Note: the PDK is modified. The flow below ran on IHP SG13G2 with a modified .lib file, in which the cells' delays, pin capacitances and power were randomly rescaled. The results are therefore not those of the original IHP SG13G2. The other PDK files (.lef, .gds, wire RC) are unchanged.

--- config.mk ---
export PLATFORM = ihp-sg13g2
export DESIGN_NAME = alu_op_driver
export DESIGN_NICKNAME = d
export VERILOG_FILES = /design/src/rtl/alu_op_driver.sv
export SDC_FILE = /design/constraint.sdc
export NUM_CORES = 1
export LEC_CHECK = 0
export BUFFER_PORTS_ARGS = -buffer_cell sg13g2_buf_2
export CAP_MARGIN = 10
export CORE_ASPECT_RATIO = 0.75
export CORE_MARGIN = 20
export CORE_UTILIZATION = 50
export CTS_BUF_LIST = sg13g2_buf_8
export DETAILED_ROUTE_END_ITERATION = 10
export HOLD_SLACK_MARGIN = 0.1
export LIB_FILES = /design/modified/sg13g2_stdcell_typ_1p20V_25C.lib
export PLACE_DENSITY_LB_ADDON = 0.05
export SLEW_MARGIN = 0
export SYNTH_ARGS = -nofsm -noshare
export SYNTH_HDL_FRONTEND = slang
export SYNTH_SLANG_ARGS = --single-unit
--- constraint.sdc ---
create_clock -name clock -period 1.24 [get_ports clock]
set_clock_uncertainty 0.15 [all_clocks]
set_input_delay 0 -clock clock [delete_from_list [all_inputs] [get_ports clock]]
set_output_delay 0 -clock clock [all_outputs]
set_load 0.03 [all_outputs]
--- src/rtl/alu_op_driver.sv ---
// alu_op_driver
// Initiator side of the Mini SRC ALU interface. It takes one operation
// request, drives the ALU y/b/control inputs and holds them for a fixed
// number of cycles, captures the 64-bit ALU result into Z, and then returns
// it as register-file writeback beats: one beat to Rd for single-word ops,
// or two beats (LO then HI) for MUL/DIV. At most one operation is in flight.
//
// Handshakes (both channels use strict valid/ready semantics):
//   A transfer happens on a rising clock edge where valid && ready are both 1.
//   req_*: req_ready is 1 only in IDLE. req_valid seen while busy is ignored,
//          not queued. A request may be accepted in the same cycle that
//          req_ready returns to 1.
//   wb_*:  once wb_valid rises, wb_valid/wb_sel/wb_reg/wb_data stay constant
//          until the edge where wb_ready is also 1. Backpressure may last
//          any number of cycles.
//
// ALU_CYCLES and MULDIV_CYCLES must lie in 1..15. The ALU updates its result
// on the falling clock edge, so a capture at least one full cycle after the
// operands change always sees a result computed from those operands.

module alu_op_driver #(
    parameter int unsigned ALU_CYCLES    = 1,
    parameter int unsigned MULDIV_CYCLES = 2,
    parameter int unsigned CNT_W         = 16
) (
    input  logic             clock,
    input  logic             clear,

    // Request channel
    input  logic             req_valid,
    output logic             req_ready,
    input  logic [4:0]       req_op,
    input  logic [31:0]      req_a,
    input  logic [31:0]      req_b,
    input  logic [3:0]       req_rd,

    // ALU side
    output logic [31:0]      alu_y,
    output logic [31:0]      alu_b,
    output logic [4:0]       alu_control,
    input  logic [63:0]      alu_result,

    // Writeback channel
    output logic             wb_valid,
    input  logic             wb_ready,
    output logic [1:0]       wb_sel,
    output logic [3:0]       wb_reg,
    output logic [31:0]      wb_data,

    // Status
    output logic             err,
    output logic [CNT_W-1:0] op_count,

    // Debug: current FSM state (encoding of state_e below)
    output logic [2:0]       dbg_state
);

    // ------------------------------------------------------------------
    // Opcodes understood by the Mini SRC ALU
    // ------------------------------------------------------------------
    localparam logic [4:0] OP_ADD  = 5'b00011;
    localparam logic [4:0] OP_SUB  = 5'b00100;
    localparam logic [4:0] OP_SHR  = 5'b00101;
    localparam logic [4:0] OP_SHRA = 5'b00110;
    localparam logic [4:0] OP_SHL  = 5'b00111;
    localparam logic [4:0] OP_ROR  = 5'b01000;
    localparam logic [4:0] OP_ROL  = 5'b01001;
    localparam logic [4:0] OP_AND  = 5'b01010;
    localparam logic [4:0] OP_OR   = 5'b01011;
    localparam logic [4:0] OP_MUL  = 5'b01111;
    localparam logic [4:0] OP_DIV  = 5'b10000;
    localparam logic [4:0] OP_NEG  = 5'b10001;
    localparam logic [4:0] OP_NOT  = 5'b10010;
    localparam logic [4:0] OP_INC  = 5'b11111;

    // Writeback destination select
    localparam logic [1:0] SEL_RD = 2'b00;
    localparam logic [1:0] SEL_LO = 2'b01;
    localparam logic [1:0] SEL_HI = 2'b10;

    // Wait-counter reload values (4 bits covers the legal 1..15 range)
    localparam logic [3:0] WAIT_ALU    = 4'(ALU_CYCLES);
    localparam logic [3:0] WAIT_MULDIV = 4'(MULDIV_CYCLES);

    typedef enum logic [2:0] {
        ST_IDLE  = 3'd0,
        ST_EXEC  = 3'd1,
        ST_WB_RD = 3'd2,
        ST_WB_LO = 3'd3,
        ST_WB_HI = 3'd4
    } state_e;

    // ------------------------------------------------------------------
    // Opcode classification
    // ------------------------------------------------------------------
    function automatic logic op_is_muldiv(input logic [4:0] op);
        return (op == OP_MUL) || (op == OP_DIV);
    endfunction

    function automatic logic op_is_single(input logic [4:0] op);
        logic hit;
        case (op)
            OP_ADD, OP_SUB, OP_SHR, OP_SHRA, OP_SHL, OP_ROR, OP_ROL,
            OP_AND, OP_OR, OP_NEG, OP_NOT, OP_INC: hit = 1'b1;
            default:                               hit = 1'b0;
        endcase
        return hit;
    endfunction

    // ------------------------------------------------------------------
    // State
    // ------------------------------------------------------------------
    state_e           state_q;
    logic [3:0]       wait_q;        // cycles left until result capture
    logic             muldiv_q;      // in-flight op returns two beats
    logic [3:0]       rd_q;          // latched destination register
    logic [31:0]      alu_y_q;
    logic [31:0]      alu_b_q;
    logic [4:0]       alu_ctrl_q;
    logic [63:0]      z_q;           // captured ALU result
    logic             wb_valid_q;
    logic [1:0]       wb_sel_q;
    logic [3:0]       wb_reg_q;
    logic             err_q;
    logic [CNT_W-1:0] op_count_q;

    // Decoded request, evaluated only when a request is offered in IDLE
    logic             accept_d;
    logic             req_single_d;
    logic             req_muldiv_d;
    logic             req_supported_d;
    logic [3:0]       wait_load_d;
    logic             wb_fire_d;
    logic [CNT_W-1:0] op_count_inc_d;

    // Decode the incoming request and the writeback handshake
    always_comb begin
        accept_d        = req_valid && (state_q == ST_IDLE);
        req_single_d    = op_is_single(req_op);
        req_muldiv_d    = op_is_muldiv(req_op);
        req_supported_d = req_single_d || req_muldiv_d;
        wait_load_d     = req_muldiv_d ? WAIT_MULDIV : WAIT_ALU;
        wb_fire_d       = wb_valid_q && wb_ready;
        op_count_inc_d  = op_count_q + CNT_W'(1);
    end

    // Operation FSM with registered ALU drive, writeback and status outputs
    always_ff @(posedge clock or negedge clear) begin
        if (!clear) begin
            state_q    <= ST_IDLE;
            wait_q     <= 4'd0;
            muldiv_q   <= 1'b0;
            rd_q       <= 4'd0;
            alu_y_q    <= 32'd0;
            alu_b_q    <= 32'd0;
            alu_ctrl_q <= 5'b00000;
            z_q        <= 64'd0;
            wb_valid_q <= 1'b0;
            wb_sel_q   <= SEL_RD;
            wb_reg_q   <= 4'd0;
            err_q      <= 1'b0;
            op_count_q <= '0;
        end else begin
            // err is a single-cycle pulse unless re-armed below
            err_q <= 1'b0;

            case (state_q)
                ST_IDLE: begin
                    if (accept_d) begin
                        if (req_supported_d) begin
                            alu_y_q    <= req_a;
                            alu_b_q    <= req_b;
                            alu_ctrl_q <= req_op;
                            rd_q       <= req_rd;
                            muldiv_q   <= req_muldiv_d;
                            wait_q     <= wait_load_d;
                            state_q    <= ST_EXEC;
                        end else begin
                            // Rejected: ALU drive untouched, no writeback
                            err_q <= 1'b1;
                        end
                    end
                end

                ST_EXEC: begin
                    // A count of 0 can only come from an illegal parameter;
                    // treat it like 1 so the FSM can never stall here.
                    if (wait_q <= 4'd1) begin
                        z_q        <= alu_result;
                        wait_q     <= 4'd0;
                        wb_valid_q <= 1'b1;
                        if (muldiv_q) begin
                            wb_sel_q <= SEL_LO;
                            wb_reg_q <= 4'd0;
                            state_q  <= ST_WB_LO;
                        end else begin
                            wb_sel_q <= SEL_RD;
                            wb_reg_q <= rd_q;
                            state_q  <= ST_WB_RD;
                        end
                    end else begin
                        wait_q <= wait_q - 4'd1;
                    end
                end

                ST_WB_RD: begin
                    if (wb_fire_d) begin
                        wb_valid_q <= 1'b0;
                        wb_sel_q   <= SEL_RD;
                        wb_reg_q   <= 4'd0;
                        op_count_q <= op_count_inc_d;
                        state_q    <= ST_IDLE;
                    end
                end

                ST_WB_LO: begin
                    if (wb_fire_d) begin
                        wb_sel_q <= SEL_HI;
                        state_q  <= ST_WB_HI;
                    end
                end

                ST_WB_HI: begin
                    if (wb_fire_d) begin
                        wb_valid_q <= 1'b0;
                        wb_sel_q   <= SEL_RD;
                        wb_reg_q   <= 4'd0;
                        op_count_q <= op_count_inc_d;
                        state_q    <= ST_IDLE;
                    end
                end

                default: begin
                    wb_valid_q <= 1'b0;
                    state_q    <= ST_IDLE;
                end
            endcase
        end
    end

    // Drive outputs; wb_data is a pure select over registers so it is stable
    // for as long as wb_sel and Z are, and reads 0 whenever no beat is present
    always_comb begin
        req_ready   = (state_q == ST_IDLE);
        alu_y       = alu_y_q;
        alu_b       = alu_b_q;
        alu_control = alu_ctrl_q;
        wb_valid    = wb_valid_q;
        wb_sel      = wb_sel_q;
        wb_reg      = wb_reg_q;
        wb_data     = 32'd0;
        if (wb_valid_q) begin
            wb_data = (wb_sel_q == SEL_HI) ? z_q[63:32] : z_q[31:0];
        end
        err         = err_q;
        op_count    = op_count_q;
        dbg_state   = state_q;
    end

endmodule
--- ihp-sg13g2_excerpts/config.mk ---
# Some lines of ihp-sg13g2/config.mk
# The design's config.mk overrides what is set with ?=.
export DONT_USE_CELLS += \
sg13g2_lgcp_1 \
sg13g2_sighold \
sg13g2_slgcp_1 \
sg13g2_dfrbp_2
export MIN_ROUTING_LAYER    ?= Metal2
export MAX_ROUTING_LAYER    ?= Metal5
--- ihp-sg13g2_excerpts/tech.lef ---
# Some lines of ihp-sg13g2/lef/sg13g2_tech.lef
LAYER Metal2
  TYPE ROUTING ;
  DIRECTION VERTICAL ;
  PITCH 0.48 ;
  WIDTH 0.20 ;
END Metal2
LAYER Metal3
  TYPE ROUTING ;
  DIRECTION HORIZONTAL ;
  PITCH 0.42 ;
  WIDTH 0.20 ;
END Metal3
LAYER Metal4
  TYPE ROUTING ;
  DIRECTION VERTICAL ;
  PITCH 0.48 ;
  WIDTH 0.20 ;
END Metal4
LAYER Metal5
  TYPE ROUTING ;
  DIRECTION HORIZONTAL ;
  PITCH 0.42 ;
  WIDTH 0.20 ;
END Metal5
# Some lines of ihp-sg13g2/lef/sg13g2_stdcell.lef
SITE CoreSite
  CLASS CORE ;
  SIZE 0.48 BY 3.78 ;
END CoreSite
--- ihp-sg13g2_excerpts/setRC.tcl ---
# Some lines of ihp-sg13g2/setRC.tcl
# Resistance in kohm and capacitance in pF, per um of wire. Final timing uses extracted values instead.
set_layer_rc -layer Metal2 -resistance 2.53519E-03 -capacitance 1.69121E-04
set_layer_rc -layer Metal3 -resistance 1.54329E-03 -capacitance 1.82832E-04
set_layer_rc -layer Metal4 -resistance 6.31424E-04 -capacitance 1.66454E-04
set_layer_rc -layer Metal5 -resistance 6.84051E-04 -capacitance 8.57431E-05
set_wire_rc -signal -resistance 2.07259E-03 -capacitance 1.73072E-04
set_wire_rc -clock -resistance 2.48603E-03 -capacitance 1.44812E-04
--- ihp-sg13g2_excerpts/modified/cells.lib ---
/* modified .lib: these are not the original PDK's values */
/* Excerpt of the modified library that the flow read. It holds, for a selection of cell families,
   the type with the most total area after synthesis of the first run. Some cells of the worst setup
   path after layout of the first run are included. Delay tables are given for some arcs of that
   path, cut to the rows and columns near its slews and loads. Further tables are examples, with
   their first few index points only. Other cells, attributes and tables are omitted. */
/* /design/modified/sg13g2_stdcell_typ_1p20V_25C.lib (modified) */
library (sg13g2_stdcell_typ_1p20V_25C) {
  delay_model : table_lookup;
  capacitive_load_unit (1,pf);
  leakage_power_unit : "1pW";
  time_unit : "1ns";
  voltage_unit : "1V";
  input_threshold_pct_fall : 50;
  input_threshold_pct_rise : 50;
  nom_voltage : 1.2;
  output_threshold_pct_fall : 50;
  output_threshold_pct_rise : 50;
  slew_lower_threshold_pct_fall : 20;
  slew_lower_threshold_pct_rise : 20;
  slew_upper_threshold_pct_fall : 80;
  slew_upper_threshold_pct_rise : 80;
  power_lut_template (POWER_7x7ds1) {
    variable_1 : input_transition_time;
    variable_2 : total_output_net_capacitance;
  }
  lu_table_template (TIMING_DELAY_7x7ds1) {
    variable_1 : input_net_transition;
    variable_2 : total_output_net_capacitance;
  }
  power_lut_template (passive_POWER_7x1ds1) {
    variable_1 : input_transition_time;
  }
  cell (sg13g2_a21oi_1) {
    area : 9.072;
    cell_leakage_power : 106.464;
    pin (Y) {
      direction : "output";
      function : "!((A1*A2)+B1)";
      max_capacitance : 0.3;
      timing () {
        related_pin : "A1";
        timing_sense : negative_unate;
        timing_type : combinational;
        cell_rise (TIMING_DELAY_7x7ds1) {
          index_1 ("0.0186, 0.0966, 0.174");
          index_2 ("0.001, 0.0234");
          values ( \
            "0.0469102, 0.178703", \
            "0.0726478, 0.211162", \
            "0.0867366, 0.238452" \
          );
        }
      }
    }
    pin (A1) {
      direction : "input";
      capacitance : 0.00373726;
      rise_capacitance : 0.00370254;
      fall_capacitance : 0.00377198;
    }
    pin (A2) {
      direction : "input";
      capacitance : 0.00378137;
      rise_capacitance : 0.00383882;
      fall_capacitance : 0.00372392;
    }
    pin (B1) {
      direction : "input";
      capacitance : 0.00356908;
      rise_capacitance : 0.00365651;
      fall_capacitance : 0.00348166;
    }
  }
  cell (sg13g2_and2_1) {
    area : 9.072;
    cell_leakage_power : 133.482;
    pin (X) {
      direction : "output";
      function : "(A*B)";
      max_capacitance : 0.3;
      timing () {
        related_pin : "A";
        timing_sense : positive_unate;
        timing_type : combinational;
        cell_rise (TIMING_DELAY_7x7ds1) {
          index_1 ("0.0186, 0.0966, 0.174");
          index_2 ("0.001, 0.0234, 0.039");
          values ( \
            "0.0404415, 0.0824, 0.109059", \
            "0.0600772, 0.102629, 0.129242", \
            "0.0729627, 0.116019, 0.142769" \
          );
        }
      }
      internal_power () {
        related_pin : "B";
        rise_power (POWER_7x7ds1) {
          index_1 ("0.0186, 0.0966");
          index_2 ("0.001, 0.0234");
          values ( \
            "0.0143828, 0.0151235", \
            "0.013929, 0.0145921" \
          );
        }
      }
    }
    pin (A) {
      direction : "input";
      capacitance : 0.00279682;
      rise_capacitance : 0.00279881;
      fall_capacitance : 0.00279481;
    }
    pin (B) {
      direction : "input";
      capacitance : 0.00278973;
      rise_capacitance : 0.00284845;
      fall_capacitance : 0.00273101;
    }
  }
  cell (sg13g2_buf_8) {
    area : 23.5872;
    cell_leakage_power : 713.471;
    pin (X) {
      direction : "output";
      function : "A";
      max_capacitance : 2.4;
    }
    pin (A) {
      direction : "input";
      capacitance : 0.00882275;
      rise_capacitance : 0.00897012;
      fall_capacitance : 0.0086754;
    }
  }
  cell (sg13g2_dfrbpq_1) {
    area : 48.9888;
    cell_leakage_power : 525.831;
    pin (Q) {
      direction : "output";
      function : "IQ";
      max_capacitance : 0.3;
      timing () {
        related_pin : "CLK";
        timing_sense : non_unate;
        timing_type : rising_edge;
        cell_fall (TIMING_DELAY_7x7ds1) {
          index_1 ("0.0186, 0.0966");
          index_2 ("0.001, 0.0234");
          values ( \
            "0.0987424, 0.133836", \
            "0.122812, 0.157986" \
          );
        }
      }
    }
    pin (CLK) {
      direction : "input";
      capacitance : 0.00301895;
      rise_capacitance : 0.00323659;
      fall_capacitance : 0.00276504;
      internal_power () {
        rise_power (passive_POWER_7x1ds1) {
          index_1 ("0.0186, 0.0966");
          values ( \
            "0.0129248, 0.0124728" \
          );
        }
      }
    }
    pin (D) {
      direction : "input";
      capacitance : 0.00154739;
      rise_capacitance : 0.00153639;
      fall_capacitance : 0.00155839;
    }
    pin (RESET_B) {
      direction : "input";
      capacitance : 0.00554446;
      rise_capacitance : 0.00555528;
      fall_capacitance : 0.00553543;
    }
    ff (IQ,IQN) {
      clear : "RESET_B'";
      clocked_on : "CLK";
      next_state : "D";
    }
  }
  cell (sg13g2_dlygate4sd3_1) {
    area : 16.3296;
    pin (X) {
      direction : "output";
      function : "A";
      max_capacitance : 0.3;
      timing () {
        related_pin : "A";
        timing_sense : positive_unate;
        timing_type : combinational;
        cell_rise (TIMING_DELAY_7x7ds1) {
          index_1 ("0.0186, 0.0966");
          index_2 ("0.001, 0.0234");
          values ( \
            "0.26914, 0.329905", \
            "0.300822, 0.361617" \
          );
        }
        cell_fall (TIMING_DELAY_7x7ds1) {
          index_1 ("0.0186, 0.0966, 0.174");
          index_2 ("0.001, 0.0234");
          values ( \
            "0.279965, 0.340901", \
            "0.313619, 0.374535", \
            "0.34181, 0.402776" \
          );
        }
      }
    }
    pin (A) {
      direction : "input";
      capacitance : 0.0015468;
      rise_capacitance : 0.00152765;
      fall_capacitance : 0.00156596;
    }
  }
  cell (sg13g2_inv_1) {
    area : 5.4432;
    cell_leakage_power : 51.6626;
    pin (Y) {
      direction : "output";
      function : "!(A)";
      max_capacitance : 0.3;
      timing () {
        related_pin : "A";
        timing_sense : negative_unate;
        timing_type : combinational;
        cell_rise (TIMING_DELAY_7x7ds1) {
          index_1 ("0.0186, 0.0966");
          index_2 ("0.001, 0.0234");
          values ( \
            "0.0135727, 0.056032", \
            "0.02629, 0.0840701" \
          );
        }
      }
    }
    pin (A) {
      direction : "input";
      capacitance : 0.00341227;
      rise_capacitance : 0.00347385;
      fall_capacitance : 0.00335069;
    }
  }
  cell (sg13g2_mux2_1) {
    area : 18.144;
    cell_leakage_power : 305.46;
    pin (X) {
      direction : "output";
      function : "(!S*A0)+(S*A1)";
      max_capacitance : 0.3;
      timing () {
        related_pin : "A0";
        timing_sense : positive_unate;
        timing_type : combinational;
        cell_rise (TIMING_DELAY_7x7ds1) {
          index_1 ("0.0186, 0.0966");
          index_2 ("0.001, 0.0234, 0.039");
          values ( \
            "0.080873, 0.153164, 0.198604", \
            "0.117227, 0.189858, 0.235397" \
          );
        }
      }
      internal_power () {
        related_pin : "S";
        rise_power (POWER_7x7ds1) {
          index_1 ("0.0186, 0.0966");
          index_2 ("0.001, 0.0234");
          values ( \
            "0.00980291, 0.010214", \
            "0.00970426, 0.0100945" \
          );
        }
      }
    }
    pin (A0) {
      direction : "input";
      capacitance : 0.00428205;
      rise_capacitance : 0.00434744;
      fall_capacitance : 0.00421664;
    }
    pin (A1) {
      direction : "input";
      capacitance : 0.0044423;
      rise_capacitance : 0.00450743;
      fall_capacitance : 0.00437717;
    }
    pin (S) {
      direction : "input";
      capacitance : 0.00777748;
      rise_capacitance : 0.00784875;
      fall_capacitance : 0.00770621;
    }
  }
  cell (sg13g2_nand2_1) {
    area : 7.2576;
    cell_leakage_power : 90.1826;
    pin (Y) {
      direction : "output";
      function : "!(A*B)";
      max_capacitance : 0.3;
    }
    pin (A) {
      direction : "input";
      capacitance : 0.00378057;
      rise_capacitance : 0.00383521;
      fall_capacitance : 0.00372593;
    }
    pin (B) {
      direction : "input";
      capacitance : 0.00390134;
      rise_capacitance : 0.0040558;
      fall_capacitance : 0.00374686;
    }
  }
  cell (sg13g2_nand2_2) {
    area : 10.8864;
    pin (Y) {
      direction : "output";
      function : "!(A*B)";
      max_capacitance : 0.6;
      timing () {
        related_pin : "B";
        timing_sense : negative_unate;
        timing_type : combinational;
        cell_fall (TIMING_DELAY_7x7ds1) {
          index_1 ("0.0186, 0.0966, 0.174");
          index_2 ("0.001, 0.0468");
          values ( \
            "0.0248195, 0.0985569", \
            "0.0424431, 0.125913", \
            "0.0523375, 0.14926" \
          );
        }
      }
    }
    pin (A) {
      direction : "input";
      capacitance : 0.00732502;
      rise_capacitance : 0.00744633;
      fall_capacitance : 0.00720373;
    }
    pin (B) {
      direction : "input";
      capacitance : 0.0074842;
      rise_capacitance : 0.00779753;
      fall_capacitance : 0.00717087;
    }
  }
  cell (sg13g2_nor2_1) {
    area : 7.2576;
    pin (Y) {
      direction : "output";
      function : "!(A+B)";
      max_capacitance : 0.3;
      timing () {
        related_pin : "B";
        timing_sense : negative_unate;
        timing_type : combinational;
        cell_rise (TIMING_DELAY_7x7ds1) {
          index_1 ("0.0186, 0.0966");
          index_2 ("0.001, 0.0234");
          values ( \
            "0.0276461, 0.13095", \
            "0.0454883, 0.158487" \
          );
        }
      }
    }
    pin (A) {
      direction : "input";
      capacitance : 0.00383126;
      rise_capacitance : 0.00379535;
      fall_capacitance : 0.00386717;
    }
    pin (B) {
      direction : "input";
      capacitance : 0.00367802;
      rise_capacitance : 0.00377089;
      fall_capacitance : 0.00358513;
    }
  }
  cell (sg13g2_nor3_1) {
    area : 9.072;
    cell_leakage_power : 88.4282;
    pin (Y) {
      direction : "output";
      function : "!(A+B+C)";
      max_capacitance : 0.3;
    }
    pin (A) {
      direction : "input";
      capacitance : 0.00379383;
      rise_capacitance : 0.00374236;
      fall_capacitance : 0.00384529;
    }
    pin (B) {
      direction : "input";
      capacitance : 0.00380805;
      rise_capacitance : 0.00379594;
      fall_capacitance : 0.00382017;
    }
    pin (C) {
      direction : "input";
      capacitance : 0.00365244;
      rise_capacitance : 0.00374999;
      fall_capacitance : 0.00355489;
    }
  }
  cell (sg13g2_o21ai_1) {
    area : 9.072;
    cell_leakage_power : 119.042;
    pin (Y) {
      direction : "output";
      function : "!((A1+A2)*B1)";
      max_capacitance : 0.3;
      timing () {
        related_pin : "A1";
        timing_sense : negative_unate;
        timing_type : combinational;
        cell_rise (TIMING_DELAY_7x7ds1) {
          index_1 ("0.0186, 0.0966");
          index_2 ("0.001, 0.0234, 0.039");
          values ( \
            "0.0507995, 0.169957, 0.251548", \
            "0.0724647, 0.194584, 0.276391" \
          );
        }
      }
    }
    pin (A1) {
      direction : "input";
      capacitance : 0.00340527;
      rise_capacitance : 0.00349882;
      fall_capacitance : 0.00331171;
    }
    pin (A2) {
      direction : "input";
      capacitance : 0.00337401;
      rise_capacitance : 0.00356282;
      fall_capacitance : 0.0031852;
    }
    pin (B1) {
      direction : "input";
      capacitance : 0.00324173;
      rise_capacitance : 0.00333262;
      fall_capacitance : 0.00315084;
    }
  }
  cell (sg13g2_or2_1) {
    area : 9.072;
    cell_leakage_power : 112.597;
    pin (X) {
      direction : "output";
      function : "(A+B)";
      max_capacitance : 0.3;
      timing () {
        related_pin : "A";
        timing_sense : positive_unate;
        timing_type : combinational;
        cell_rise (TIMING_DELAY_7x7ds1) {
          index_1 ("0.0186, 0.0966");
          index_2 ("0.001, 0.0234, 0.039");
          values ( \
            "0.054112, 0.117447, 0.159143", \
            "0.0897892, 0.153627, 0.195373" \
          );
        }
      }
    }
    pin (A) {
      direction : "input";
      capacitance : 0.00333281;
      rise_capacitance : 0.00332006;
      fall_capacitance : 0.00334556;
    }
    pin (B) {
      direction : "input";
      capacitance : 0.00310111;
      rise_capacitance : 0.0031711;
      fall_capacitance : 0.00303111;
    }
  }
  cell (sg13g2_xnor2_1) {
    area : 14.5152;
    cell_leakage_power : 155.814;
    pin (Y) {
      direction : "output";
      function : "!(A^B)";
      max_capacitance : 0.3;
      timing () {
        related_pin : "A";
        timing_sense : non_unate;
        timing_type : combinational;
        cell_rise (TIMING_DELAY_7x7ds1) {
          index_1 ("0.0186, 0.0966, 0.174");
          index_2 ("0.001, 0.0234, 0.039");
          values ( \
            "0.0582038, 0.199464, 0.295691", \
            "0.0876734, 0.233884, 0.330501", \
            "0.105981, 0.263613, 0.361064" \
          );
        }
      }
    }
    pin (A) {
      direction : "input";
      capacitance : 0.0059591;
      rise_capacitance : 0.00599428;
      fall_capacitance : 0.00592392;
    }
    pin (B) {
      direction : "input";
      capacitance : 0.00539361;
      rise_capacitance : 0.00541619;
      fall_capacitance : 0.00537103;
    }
  }
}
# results with the modified .lib
Word level (Yosys, flattened, before mapping) --
Memory sizes are Yosys's and may differ from the RTL's. Index checks and enable logic that the tools add are counted.
Word-level totals: memory bits (read-only) 32, flip-flop bits (word level) 169, memories 1, input bits 141, output and inout bits 129, logic and storage cells 77
Memories:
- (name not given) | depth 32, width 1, read ports 1, clocked after memory_dff 0, wr ports 0, RTL line 102 | case (op)
Cells by class: add/subtract/negate cells 2, reductions and logical operators 18, eq/ne operators 12, bitwise logic cells 1, mux-type cells 29, $lt $le $gt $ge 1
Operators with widths (count):
- two-way mux 32 bit | 2
- two-way mux 4 bit | 6
- adder 16 x 1 -> 16 bit (second input constant) | 1
- one-hot mux 4 bit (2 select lines) | 2
- two-way mux 3 bit | 5
- one-hot mux 3 bit (4 select lines) | 1
- AND reduction 3 bit | 4
- two-way mux 2 bit | 4
- two-way mux 1 bit | 7
- == test 3 x 2 -> 1 bit (second input constant) | 2
- inequality test 2 x 1 -> 1 bit (second input constant) | 3
- one-hot mux 2 bit (3 select lines) | 1
- == test 5 x 4 -> 1 bit (second input constant) | 1
- == test 5 bit (second input constant) | 1
- AND reduction 5 bit | 1
- <= comparator 4 x 1 -> 1 bit (second input constant) | 1
- inequality test 2 bit (second input constant) | 2
- AND reduction 2 bit | 2
- AND reduction 4 bit | 1
- nonzero test 2 bit | 2
- OR reduction 2 bit | 2
- subtractor 4 x 1 -> 4 bit (second input constant) | 1
- == test 3 x 1 -> 1 bit (second input constant) | 1
- == test 3 bit (second input constant) | 1
- 7 further kinds | 9

Depth between registers and ports, before layout --
Gate-level depths: netlist of the first run.
depth after elaboration 6, depth in mapped cells 8, mapped depth without buffers 5

Least setup slack after synthesis of the first run --
No wires, ideal clock.
kind register to register, from register state_q[2] (netlist: dbg_state[2]), to register alu_b_q[31] (netlist: alu_b[31]), arrival 1.133 ns, path buffers 4, cell stages (with the launch flop) 9, library setup time 0.078 ns, data required time 1.012 ns, path slack -0.122 ns, clock period less this slack 1.362 ns, cells stage by stage dfrbpq_1 > buf_8 > nor3_1 > nand2_1 > nor2_1 > buf_2 > buf_8 > buf_8 > mux2_1
Between the ends: longest elaborated chain between the ends 3
RTL lines:
- start, declared | RTL line 113 | state_e state_q;
- start signal, assigned | RTL line 150 | state_q <= ST_IDLE;
- start signal, assigned | RTL line 177 | state_q <= ST_EXEC;
- start signal, assigned | RTL line 195 | state_q <= ST_WB_LO;
- logical NOT 3 bit (*)
- net req_ready | RTL line 31 | output logic req_ready,
- logical AND 1 bit | RTL line 138 | accept_d = req_valid && (state_q == ST_IDLE);
- AND reduction 3 bit (no source line) (*)
- end signal, assigned | RTL line 172 | alu_b_q <= req_b;
- end, declared | RTL line 118 | logic [31:0] alu_b_q;
The timed path passes the listed nets; every way through them passes the cells marked *. A chain may end at the register's enable or synchronous reset.

Worst setup path after layout of the first run --
from register state_q[2] (netlist: dbg_state[2]), to register err_q (netlist: err)
Between the ends: longest elaborated chain between the ends 4
RTL lines:
- logical NOT 3 bit (*) | RTL line 138, 167
- logical AND 1 bit | RTL line 138
- two-way mux 1 bit | RTL line 169 | if (accept_d) begin
- two-way mux 1 bit (*) | RTL line 167 | case (state_q)
- end signal, assigned | RTL line 161 | err_q <= 1'b0;
- end signal, assigned | RTL line 165 | err_q <= 1'b0;
- end signal, assigned | RTL line 180 | err_q <= 1'b1;
- end, declared | RTL line 124 | logic err_q;
Mark *: on every way between the ends. The rest lies on a longest branch, timed or not.

Use of the excerpt's cells after synthesis of the first run --
Instances and area:
- dfrbpq_1 | count 169, area 8279.1 um^2
- mux2_1 | count 169, area 3066.3 um^2
- and2_1 | count 37, area 335.7 um^2
- xnor2_1 | count 15, area 217.7 um^2
- buf_8 | count 7, area 165.1 um^2
- nand2_1 | count 21, area 152.4 um^2
- o21ai_1 | count 14, area 127.0 um^2
- nor3_1 | count 9, area 81.6 um^2
- nor2_1 | count 11, area 79.8 um^2
- a21oi_1 | count 5, area 45.4 um^2
- inv_1 | count 4, area 21.8 um^2
- or2_1 | count 2, area 18.1 um^2
- other types (16) | count 59, area 622.3 um^2
- total | count 522, area 13212.4 um^2

Worst setup path after layout of the first run, arc by arc --
With extracted wires. A load is pins plus wire; the timer also models wire resistance, so a delay can differ from the table's value at that load.
Launch: kind register to register, clock arrival at the launching flip-flop 0.2298 ns
Arc by arc:
- dfrbpq_1 | timing arc CLK -> Q, edges rise -> fall, input wire delay 0.0000 ns, input slew 0.0192 ns, load 0.0202 pF, arc delay 0.1289 ns
- nor3_2 | timing arc A -> Y, edges fall -> rise, input wire delay 0.0002 ns, input slew 0.0447 ns, load 0.0212 pF, arc delay 0.1315 ns
- nand2_2 | timing arc B -> Y, edges rise -> fall, input wire delay 0.0004 ns, input slew 0.1271 ns, load 0.0159 pF, arc delay 0.0751 ns
- dlygate4sd3_1 | timing arc A -> X, edges fall -> fall, input wire delay 0.0001 ns, input slew 0.0498 ns, load 0.0053 pF, arc delay 0.3052 ns
- nor2_1 | timing arc B -> Y, edges fall -> rise, input wire delay 0.0001 ns, input slew 0.0338 ns, load 0.0049 pF, arc delay 0.0494 ns
- dlygate4sd3_1 | timing arc A -> X, edges rise -> rise, input wire delay 0.0000 ns, input slew 0.0468 ns, load 0.0037 pF, arc delay 0.2878 ns
At the end point: arrival 1.2086 ns, data required time 1.2478 ns, path slack 0.0392 ns

# results with the modified .lib
==> results of run 1 <==
-- layer usage --
layer | vias to the layer above | global-route usage (%)
Metal1 | 3316 | -
Metal2 | 3301 | 29.2
Metal4 | 0 | 0.116
Metal3 | 155 | 16.6
Metal5 | - | 0
-- cells in the final DEF, fill, tap and decap left out, types with 2 or more instances in the layout --
cell,netlist,final
and2_1,37,37
o21ai_1,14,14
a21oi_1,5,5
or2_1,2,2
nand2b_1,8,8
dlygate4sd3_1,0,304
nand2_1,21,20
nand4_1,2,2
nand3_1,4,4
nand3b_1,3,3
and3_1,3,3
xnor2_1,15,15
inv_1,4,13
nor3_1,9,8
xor2_1,3,3
buf_4,5,5
nor2_1,11,11
buf_1,11,56
nor2b_1,3,3
buf_8,7,53
mux2_1,169,169
dfrbpq_1,169,169
buf_2,9,286
nor4_1,2,2
and4_1,2,2
-- final cells by class --
cell class                      instances  area (µm²)  share of cell area (%)
Sequential cell                       169        8280                    37.4
Clock inverter                          9        49.0                   0.221
Clock buffer                           49        1160                    5.22
Inverter                                4        21.8                  0.0982
Multi-Input combinational cell        317        4520                    20.4
Timing Repair Buffer                  655        8130                    36.7
-- through the flow --
stage / setup slack [ns] / hold WS [ns] / area (µm²) / std cells / utilization (%)
floorplan: 0.0277 / -0.0879 / 13200 / 522 / -
global route: -0.00570 / 0.0898 / 22200 / 1203 / 87.0
finish: 0.0392 / 0.0807 / 22200 / 1203 / 87.0
CTS: 0.0534 / -0.226 / 20200 / 1081 / 79.2
global placement: 0.157 / 0.00466 / 16000 / 838 / 62.6
detailed placement: 0.120 / 0.00736 / 16000 / 838 / 62.6
-- power breakdown --
group	internal (µW)	switching [µW]	total (µW)
sequential	8610	0	8610
combinational	834	247	1080
clock	4090	1780	5860
-- critical path, stage by stage (launching register included) --
cell,delay (ns)
dfrbpq_1,0.13
nor3_2,0.13
nand2_2,0.08
dlygate4sd3_1,0.31
nor2_1,0.05
dlygate4sd3_1,0.29
-- kinds of logic (layout without fill, tap and decap cells) --
logic type / after synthesis / after routing / synth area share [%]
mux: 169 / 169 / 23.2
xor+xnor: 18 / 18 / 1.98
flops: 169 / 169 / 62.7
buf+inv: 36 / 717 / 3.19
compound gates: 21 / 21 / 1.50
simple gates: 109 / 109 / 7.47
-- worst paths after layout --
kind,startpoint,end,cells past startpoint
worst max-delay path,dbg_state[2],err,5
worst min-delay path,op_count[14],op_count[14],1
worst max register to register,dbg_state[2],err,5
worst min register to register,op_count[14],op_count[14],1
max in group asynchronous,clear,alu_b[11],5
min in group asynchronous,clear,alu_b[22],3
-- repair_timing --
item | CTS | global route
endpoints found under the hold margin | 234 | 119
hold buffers | 182 | 122
resized for setup | 0 | 2
setup endpoints to repair | 3 | 8
setup buffers | 3 | 0
==> metrics.csv, run 1 <==
metric;value;unit
largest_reg_flops;64;
htree_levels;5;
fin_setup_tns;0;ns
leakagePower;0.465;µW
drt-total-wl;40100;µm
grtUsageTotal;11.1;%
startpoint_type;flop;
ant_nets;0;
num_vias;6772;
grt_pass1_wl;51600;µm
overflow;0;
dr.pass1.iters;4;
drv_slew;0;
cp_data_required_time;1.25;ns
dp_hpwl;23700;µm
finalPower;15600;µW
fp.dieH;181;µm
min_period_over_period;96.8;%
portBuffers;269;
drv_cap;0;
synthFlopType;dfrbpq_1;
ys_warn_count;1;
grt_antenna_before_repair;0;
synth_common_cells;dfrbpq_1 (169), mux2_1 (169), and2_1 (37);
wl_per_cell;33.4;µm
yosys-top-cells-area;dfrbpq_1 (63%), mux2_1 (23%), and2_1 (2.5%), xnor2_1 (1.6%), buf_8 (1.2%);
synth_area_per_cell;25.3;µm²
fp.dieW;228;µm
netlist_area;13200;µm²
wl_metal4;1200;µm
period_needed;1.20;ns
synth_cell_types;28;
endpoint_kind;flop;
crit_type;reg2reg;
wl_metal2;23100;µm
synth_nets;663;
tightest_slew;0.267;ns
rrSetupSlack;0.04;ns
fillers;653;
violations;max-fanout violations;
seq_area_frac_synth;62.7;%
clock-root-buffer;buf_8;
slew_headroom;89.4;%
largest-register;z_q;
setup_viol;0;
cts.sinks;169;
highest_layer;Metal4;
cts_tree;built;
syn_to_final_growth;67.7;%
post-synth-top-area-fraction;62.7;%
cts_max_path_buffers;3;
clk_latency;0.23;ns
grt_pass1_vias;6659;
core;25500;µm²
die_area;41200;µm²
nWellTaps;0;
peakVddDrop;16100;µV
netlist_instances;522;
hold_viol_final;0;
final_layout_size_suffix_gt1_share;28.8;%
fanout_violations;1;
first_iter_violations;415;
status;finished, violations left;
place.gp.congestion;0.592;
hold_class;reg2reg;
grt_max_degree;17;
antenna_cells;0;
num_io_pins;270;
drc;0;
finalNetCount;1337;
fp-row-count;36;
clkSlewWorstSetupHoldPaths;0.02;ns
wl_metal3;15900;µm
start_util;51.9;%
pwr_density_cell;702;nW/µm²
numCtsBuffers;49;
yosys.area.top_type;dfrbpq_1;
via_per_inst;5.63;
cp.arrival;1.21;ns
fmax;833;MHz
crit_fanout;4;
synth-seq-cells;169;
(Power assumes the default switching activity.)
==> run 2: changes to the inputs <==
Settings changed: PLACE_DENSITY set to 0.84, PLACE_DENSITY_LB_ADDON 0.05 to unset.
# results with the modified .lib
==> run 2 against run 1 <==
  * The run ends with max-fanout violations, negative setup slack unresolved
  * Setup slack worse by 0.14 ns
  * Register-to-register slack worse by 0.09 ns
  * Via count grew 14%
  * Die area unchanged
  * Wire length rose by 22%
  * Clock-buffer cell count did not move
  * Combinational power increased by 6%
  * Final area barely moved
==> metrics.csv, run 2 (synthesis results as in run 1) <==
metric;value;unit
status;finished, violations left;
violations;max-fanout violations, negative setup slack;
place.gp.congestion;0.633;
ant_nets;0;
fanout_violations;1;
fin_ws;-0.0974;ns
fp-row-count;36;
crit_fanout;7;
final_layout_size_suffix_gt1_share;29.8;%
clock-root-buffer;buf_8;
cts_setup_buffers;0;
place_worst_setup_slack;0.00527;ns
antenna_cells;0;
portBuffers;269;
design_area;22200;µm²
num_io_pins;270;
start_util;51.9;%
placed_cell_area;16000;µm²
dr.pass1.iters;5;
final_common_cell;dlygate4sd3_1;
cp.arrival;1.33;ns
grt_antenna_before_repair;0;
leakagePower;0.478;µW
hold_slack;0.0732;ns
period_needed;1.34;ns
fmax;748;MHz
wl_metal2;25400;µm
cts.sinks;169;
core;25500;µm²
fp.dieW;228;µm
cts_tree;built;
via_per_inst;6.41;
wl_metal4;4320;µm
grtUsageTotal;11.9;%
pwr_density_cell;710;nW/µm²
finalPower;15700;µW
hold_class;reg2reg;
syn_to_final_growth;67.7;%
cts_max_path_buffers;3;
drv_slew;0;
highest_layer;Metal5;
slew_headroom;89.8;%
tightest_slew;0.255;ns
layout_common_cells;dlygate4sd3_1 (301), buf_2 (293), mux2_1 (169), dfrbpq_1 (169), buf_8 (54);
grt_pass1_vias;6866;
numCtsBuffers;49;
htree_levels;5;
wl_metal3;19300;µm
grt_max_degree;17;
fp.dieH;181;µm
first_iter_violations;709;
setup_viol;49;
clkSlewWorstSetupHoldPaths;0.02;ns
peakVddDrop;11900;µV
nWellTaps;0;
cp_data_required_time;1.23;ns
clk_latency;0.23;ns
grt_pass1_wl;55300;µm
dp_hpwl;24100;µm
largest_reg_flops;64;
largest-register;z_q;
die_area;41200;µm²
crit_type;in2reg;
drt-total-wl;49100;µm
num_vias;7697;
startpoint_type;primary input;
finalNetCount;1334;
overflow;0;
place_inst;841;
min_period_over_period;108;%
stdcell_count;1200;
endpoint_kind;flop;
drc;0;
hold_viol_final;0;
wl_per_cell;40.9;µm
drv_cap;0;
[run 2: cell count changes in the layout (fill, tap and decap cells not counted), sizes merged]
| cell | previous run | this run |
|---|---|---|
| dlygate4sd3 | 304 | 301 |
[run 2: final timing paths]
check	from	to	slack (ns)	cells past startpoint
setup / recovery	req_op[4]	alu_b[30]	-0.1	8
hold / removal	op_count[7]	op_count[7]	0.07	1
setup reg to reg	dbg_state[2]	op_count[5]	-0.05	6
hold reg to reg	op_count[7]	op_count[7]	0.07	1
max in group asynchronous	clear	alu_y[11]	0.34	5
min in group asynchronous	clear	alu_b[10]	0.20	3
[run 2: what timing repair did]
item,in CTS,in global routing
endpoints found under the hold margin,240,124
hold buffers,182,119
resized for setup,4,12
endpoints found under the setup margin,19,63
gates cloned,0,0
[run 2: metrics by stage]
step                      utilization [%]  TNS (ns)
after floorplan                         -         0
after global placement               62.8         0
after detailed placement             62.8         0
after CTS                            79.2         0
after global routing                 87.0     -3.47
final                                87.0     -1.85
[run 2: metal layers]
layer / GRT usage, % / vias up
Metal5: 0 / -
Metal4: 0.169 / 4
Metal3: 18.5 / 502
Metal2: 30.1 / 3889
Metal1: - / 3302
[run 2: worst max-delay path, stage by stage]
cell	delay [ns]
buf_2	0.06
dlygate4sd3_1	0.35
a21oi_1	0.16
nor3_1	0.08
nor2_1	0.11
buf_2	0.14
buf_1	0.18
mux2_1	0.24
[run 2: cell type report]
type	instances	area [µm²]
Clock buffer	49	1160
Clock inverter	9	49.0
Fill cell	561	3310
Inverter	4	21.8
Multi-Input combinational cell	317	4520
Sequential cell	169	8280
Timing Repair Buffer	652	8130
[run 2: power breakdown]
part	internal, µW	switching, µW
sequential	8600	0
clock	4100	1910
combinational	852	287
total	13600	2190
==> run 3: changes to the inputs <==
Settings changed: CORE_UTILIZATION 50 to 52, MAX_ROUTING_LAYER set to Metal4, PLACE_DENSITY 0.84 to 0.86.
# results with the modified .lib
==> run 3 against run 2 <==
  * The run still ends with max-fanout violations, negative setup slack unresolved
  * First-iteration DRC count decreased by 16%
  * Utilization increased by 3.4 points
  * Critical path type unchanged
  * Non-clock buffer count down 11
  * Combinational power barely moved
==> metrics.csv, run 3 (synthesis results as in run 1) <==
metric;value;unit
seqCellArea;8280;µm²
fmax;746;MHz
period_needed;1.34;ns
startpoint_type;primary input;
cts_tree;built;
fp.dieW;224;µm
ant_nets;0;
finalCoreUtilization;90.4;%
dp_hpwl;24300;µm
grt_pass1_wl;58400;µm
start_util;54.3;%
first_iter_violations;596;
hold_viol_final;0;
layout_common_cells;dlygate4sd3_1 (295), buf_2 (288), mux2_1 (169);
crit_type;in2reg;
peakVddDrop;8970;µV
largest_reg_flops;64;
grt_pass1_vias;6999;
via_per_inst;6.56;
numCtsBuffers;49;
final_common_cell;dlygate4sd3_1;
drv_slew;0;
syn_to_final_growth;66.5;%
endpoint_kind;flop;
reg2reg_depth;6;
fanout_violations;1;
wl_metal3;20500;µm
drc;0;
cp_data_required_time;1.23;ns
fp-row-count;35;
wl_metal2;25400;µm
core;24300;µm²
cts.sinks;169;
drv_cap;0;
hold_class;reg2reg;
max_stage_delay;0.34;ns
drt-total-wl;51100;µm
rrSetupSlack;-0.05;ns
cts_max_path_buffers;3;
nWellTaps;0;
grt_antenna_before_repair;0;
htree_levels;5;
tightest_slew;0.347;ns
setup_viol;65;
wl_per_cell;43.0;µm
cp.arrival;1.33;ns
hold_path_end;op_count[6];
placed_cell_area;15900;µm²
design_area;22000;µm²
clkSlewWorstSetupHoldPaths;0.02;ns
place.gp.congestion;0.798;
wl_metal4;5270;µm
portBuffers;269;
min_path_cells;1;
num_io_pins;270;
grt_max_degree;17;
min_period_over_period;108;%
multiInputGateArea;4540;µm²
clock-root-buffer;buf_8;
fillers;457;
leakagePower;0.434;µW
pwr_density_cell;716;nW/µm²
hp-start;op_count[6];
fin_ws;-0.101;ns
slew_headroom;86.2;%
die_area;39900;µm²
grtUsageTotal;18.4;%
cp_slowest_cell;dlygate4sd3_1;
final_layout_size_suffix_gt1_share;30.0;%
dr.pass1.iters;4;
largest-register;z_q;
num_vias;7798;
r2r-end;alu_b[13];
crit_fanout;8;
place_inst;831;
stdcell_count;1189;
fp.dieH;178;µm
path_cells;buf_2 > dlygate4sd3_1 > nor3_1 > nor3_1 > nor2_1 > buf_2 > buf_4 > mux2_1;
antenna_cells;0;
r2r_start;dbg_state[1];
violations;max-fanout violations, negative setup slack;
status;finished, violations left;
overflow;0;
finalNetCount;1323;
critPathLaunch;req_op[3];
clk_latency;0.23;ns
run 3: cell types whose count changed in the layout (fill, tap and decap cells not counted), sizes merged:
cell | before | now
dlygate4sd3 | 301 | 295
buf | 400 | 395
run 3: report_power, final:
| group | switching [µW] | internal, µW | total, µW |
|---|---|---|---|
| Combinational | 285 | 823 | 1110 |
| Clock | 1930 | 4100 | 6030 |
| Sequential | 0 | 8600 | 8600 |
| Total | 2220 | 13500 | 15700 |
run 3: per-stage QoR:
stage          worst slack [ns]  hold slack [ns]  setup TNS, ns  total power [µW]
6_report                 -0.101           0.0708          -3.47             15700
5_1_grt                 -0.0919           0.0889          -2.65             15900
4_1_cts                  0.0140           -0.211              0             15200
3_5_place_dp             0.0444          0.00475              0              9010
3_3_place_gp             0.0980           0.0106              0              8990
2_1_floorplan            0.0277          -0.0879              0              8690
run 3: worst max-delay path by stage:
stage / endpoint / slack (ns) / cells after the start
after floorplan: op_count[15] / 0.03 / 7
after global placement: alu_b[6] / 0.1 / 6
after detailed placement: alu_b[11] / 0.04 / 6
after CTS: wb_data[10] / 0.01 / 5
after global routing: alu_b[25] / -0.09 / 8
final: alu_b[13] / -0.10 / 8
run 3: final cells by class:
cell class              count  area share, %
flip-flops and latches    169           37.7
repair buffers            641           36.1
multi-input cells         317           20.6
clock buffers              49           5.25
clock inverters             9          0.223
inverters                   4         0.0990
run 3: worst max-delay path: cells and delay by family:
| kind | cells | cell delay (ns) |
|---|---|---|
| simple gates | 3 | 0.37 |
| mux | 1 | 0.23 |
| buf+inv | 4 | 0.73 |
run 3: routing by layer:
layer | global-route usage (%) | vias to the layer above | share of wire (%)
Metal1 | - | 3284 | -
Metal5 | - | - | 0
Metal3 | 19.5 | 553 | 40
Metal2 | 34.2 | 3961 | 50
Metal4 | 1.10 | 0 | 10
run 3: timing repair:
item	4_1_cts	5_1_grt
gates resized for setup	1	15
setup buffers	0	5
endpoints found under the hold margin	242	118
endpoints found under the setup margin	8	85
pin swaps	0	7
hold buffers	179	116
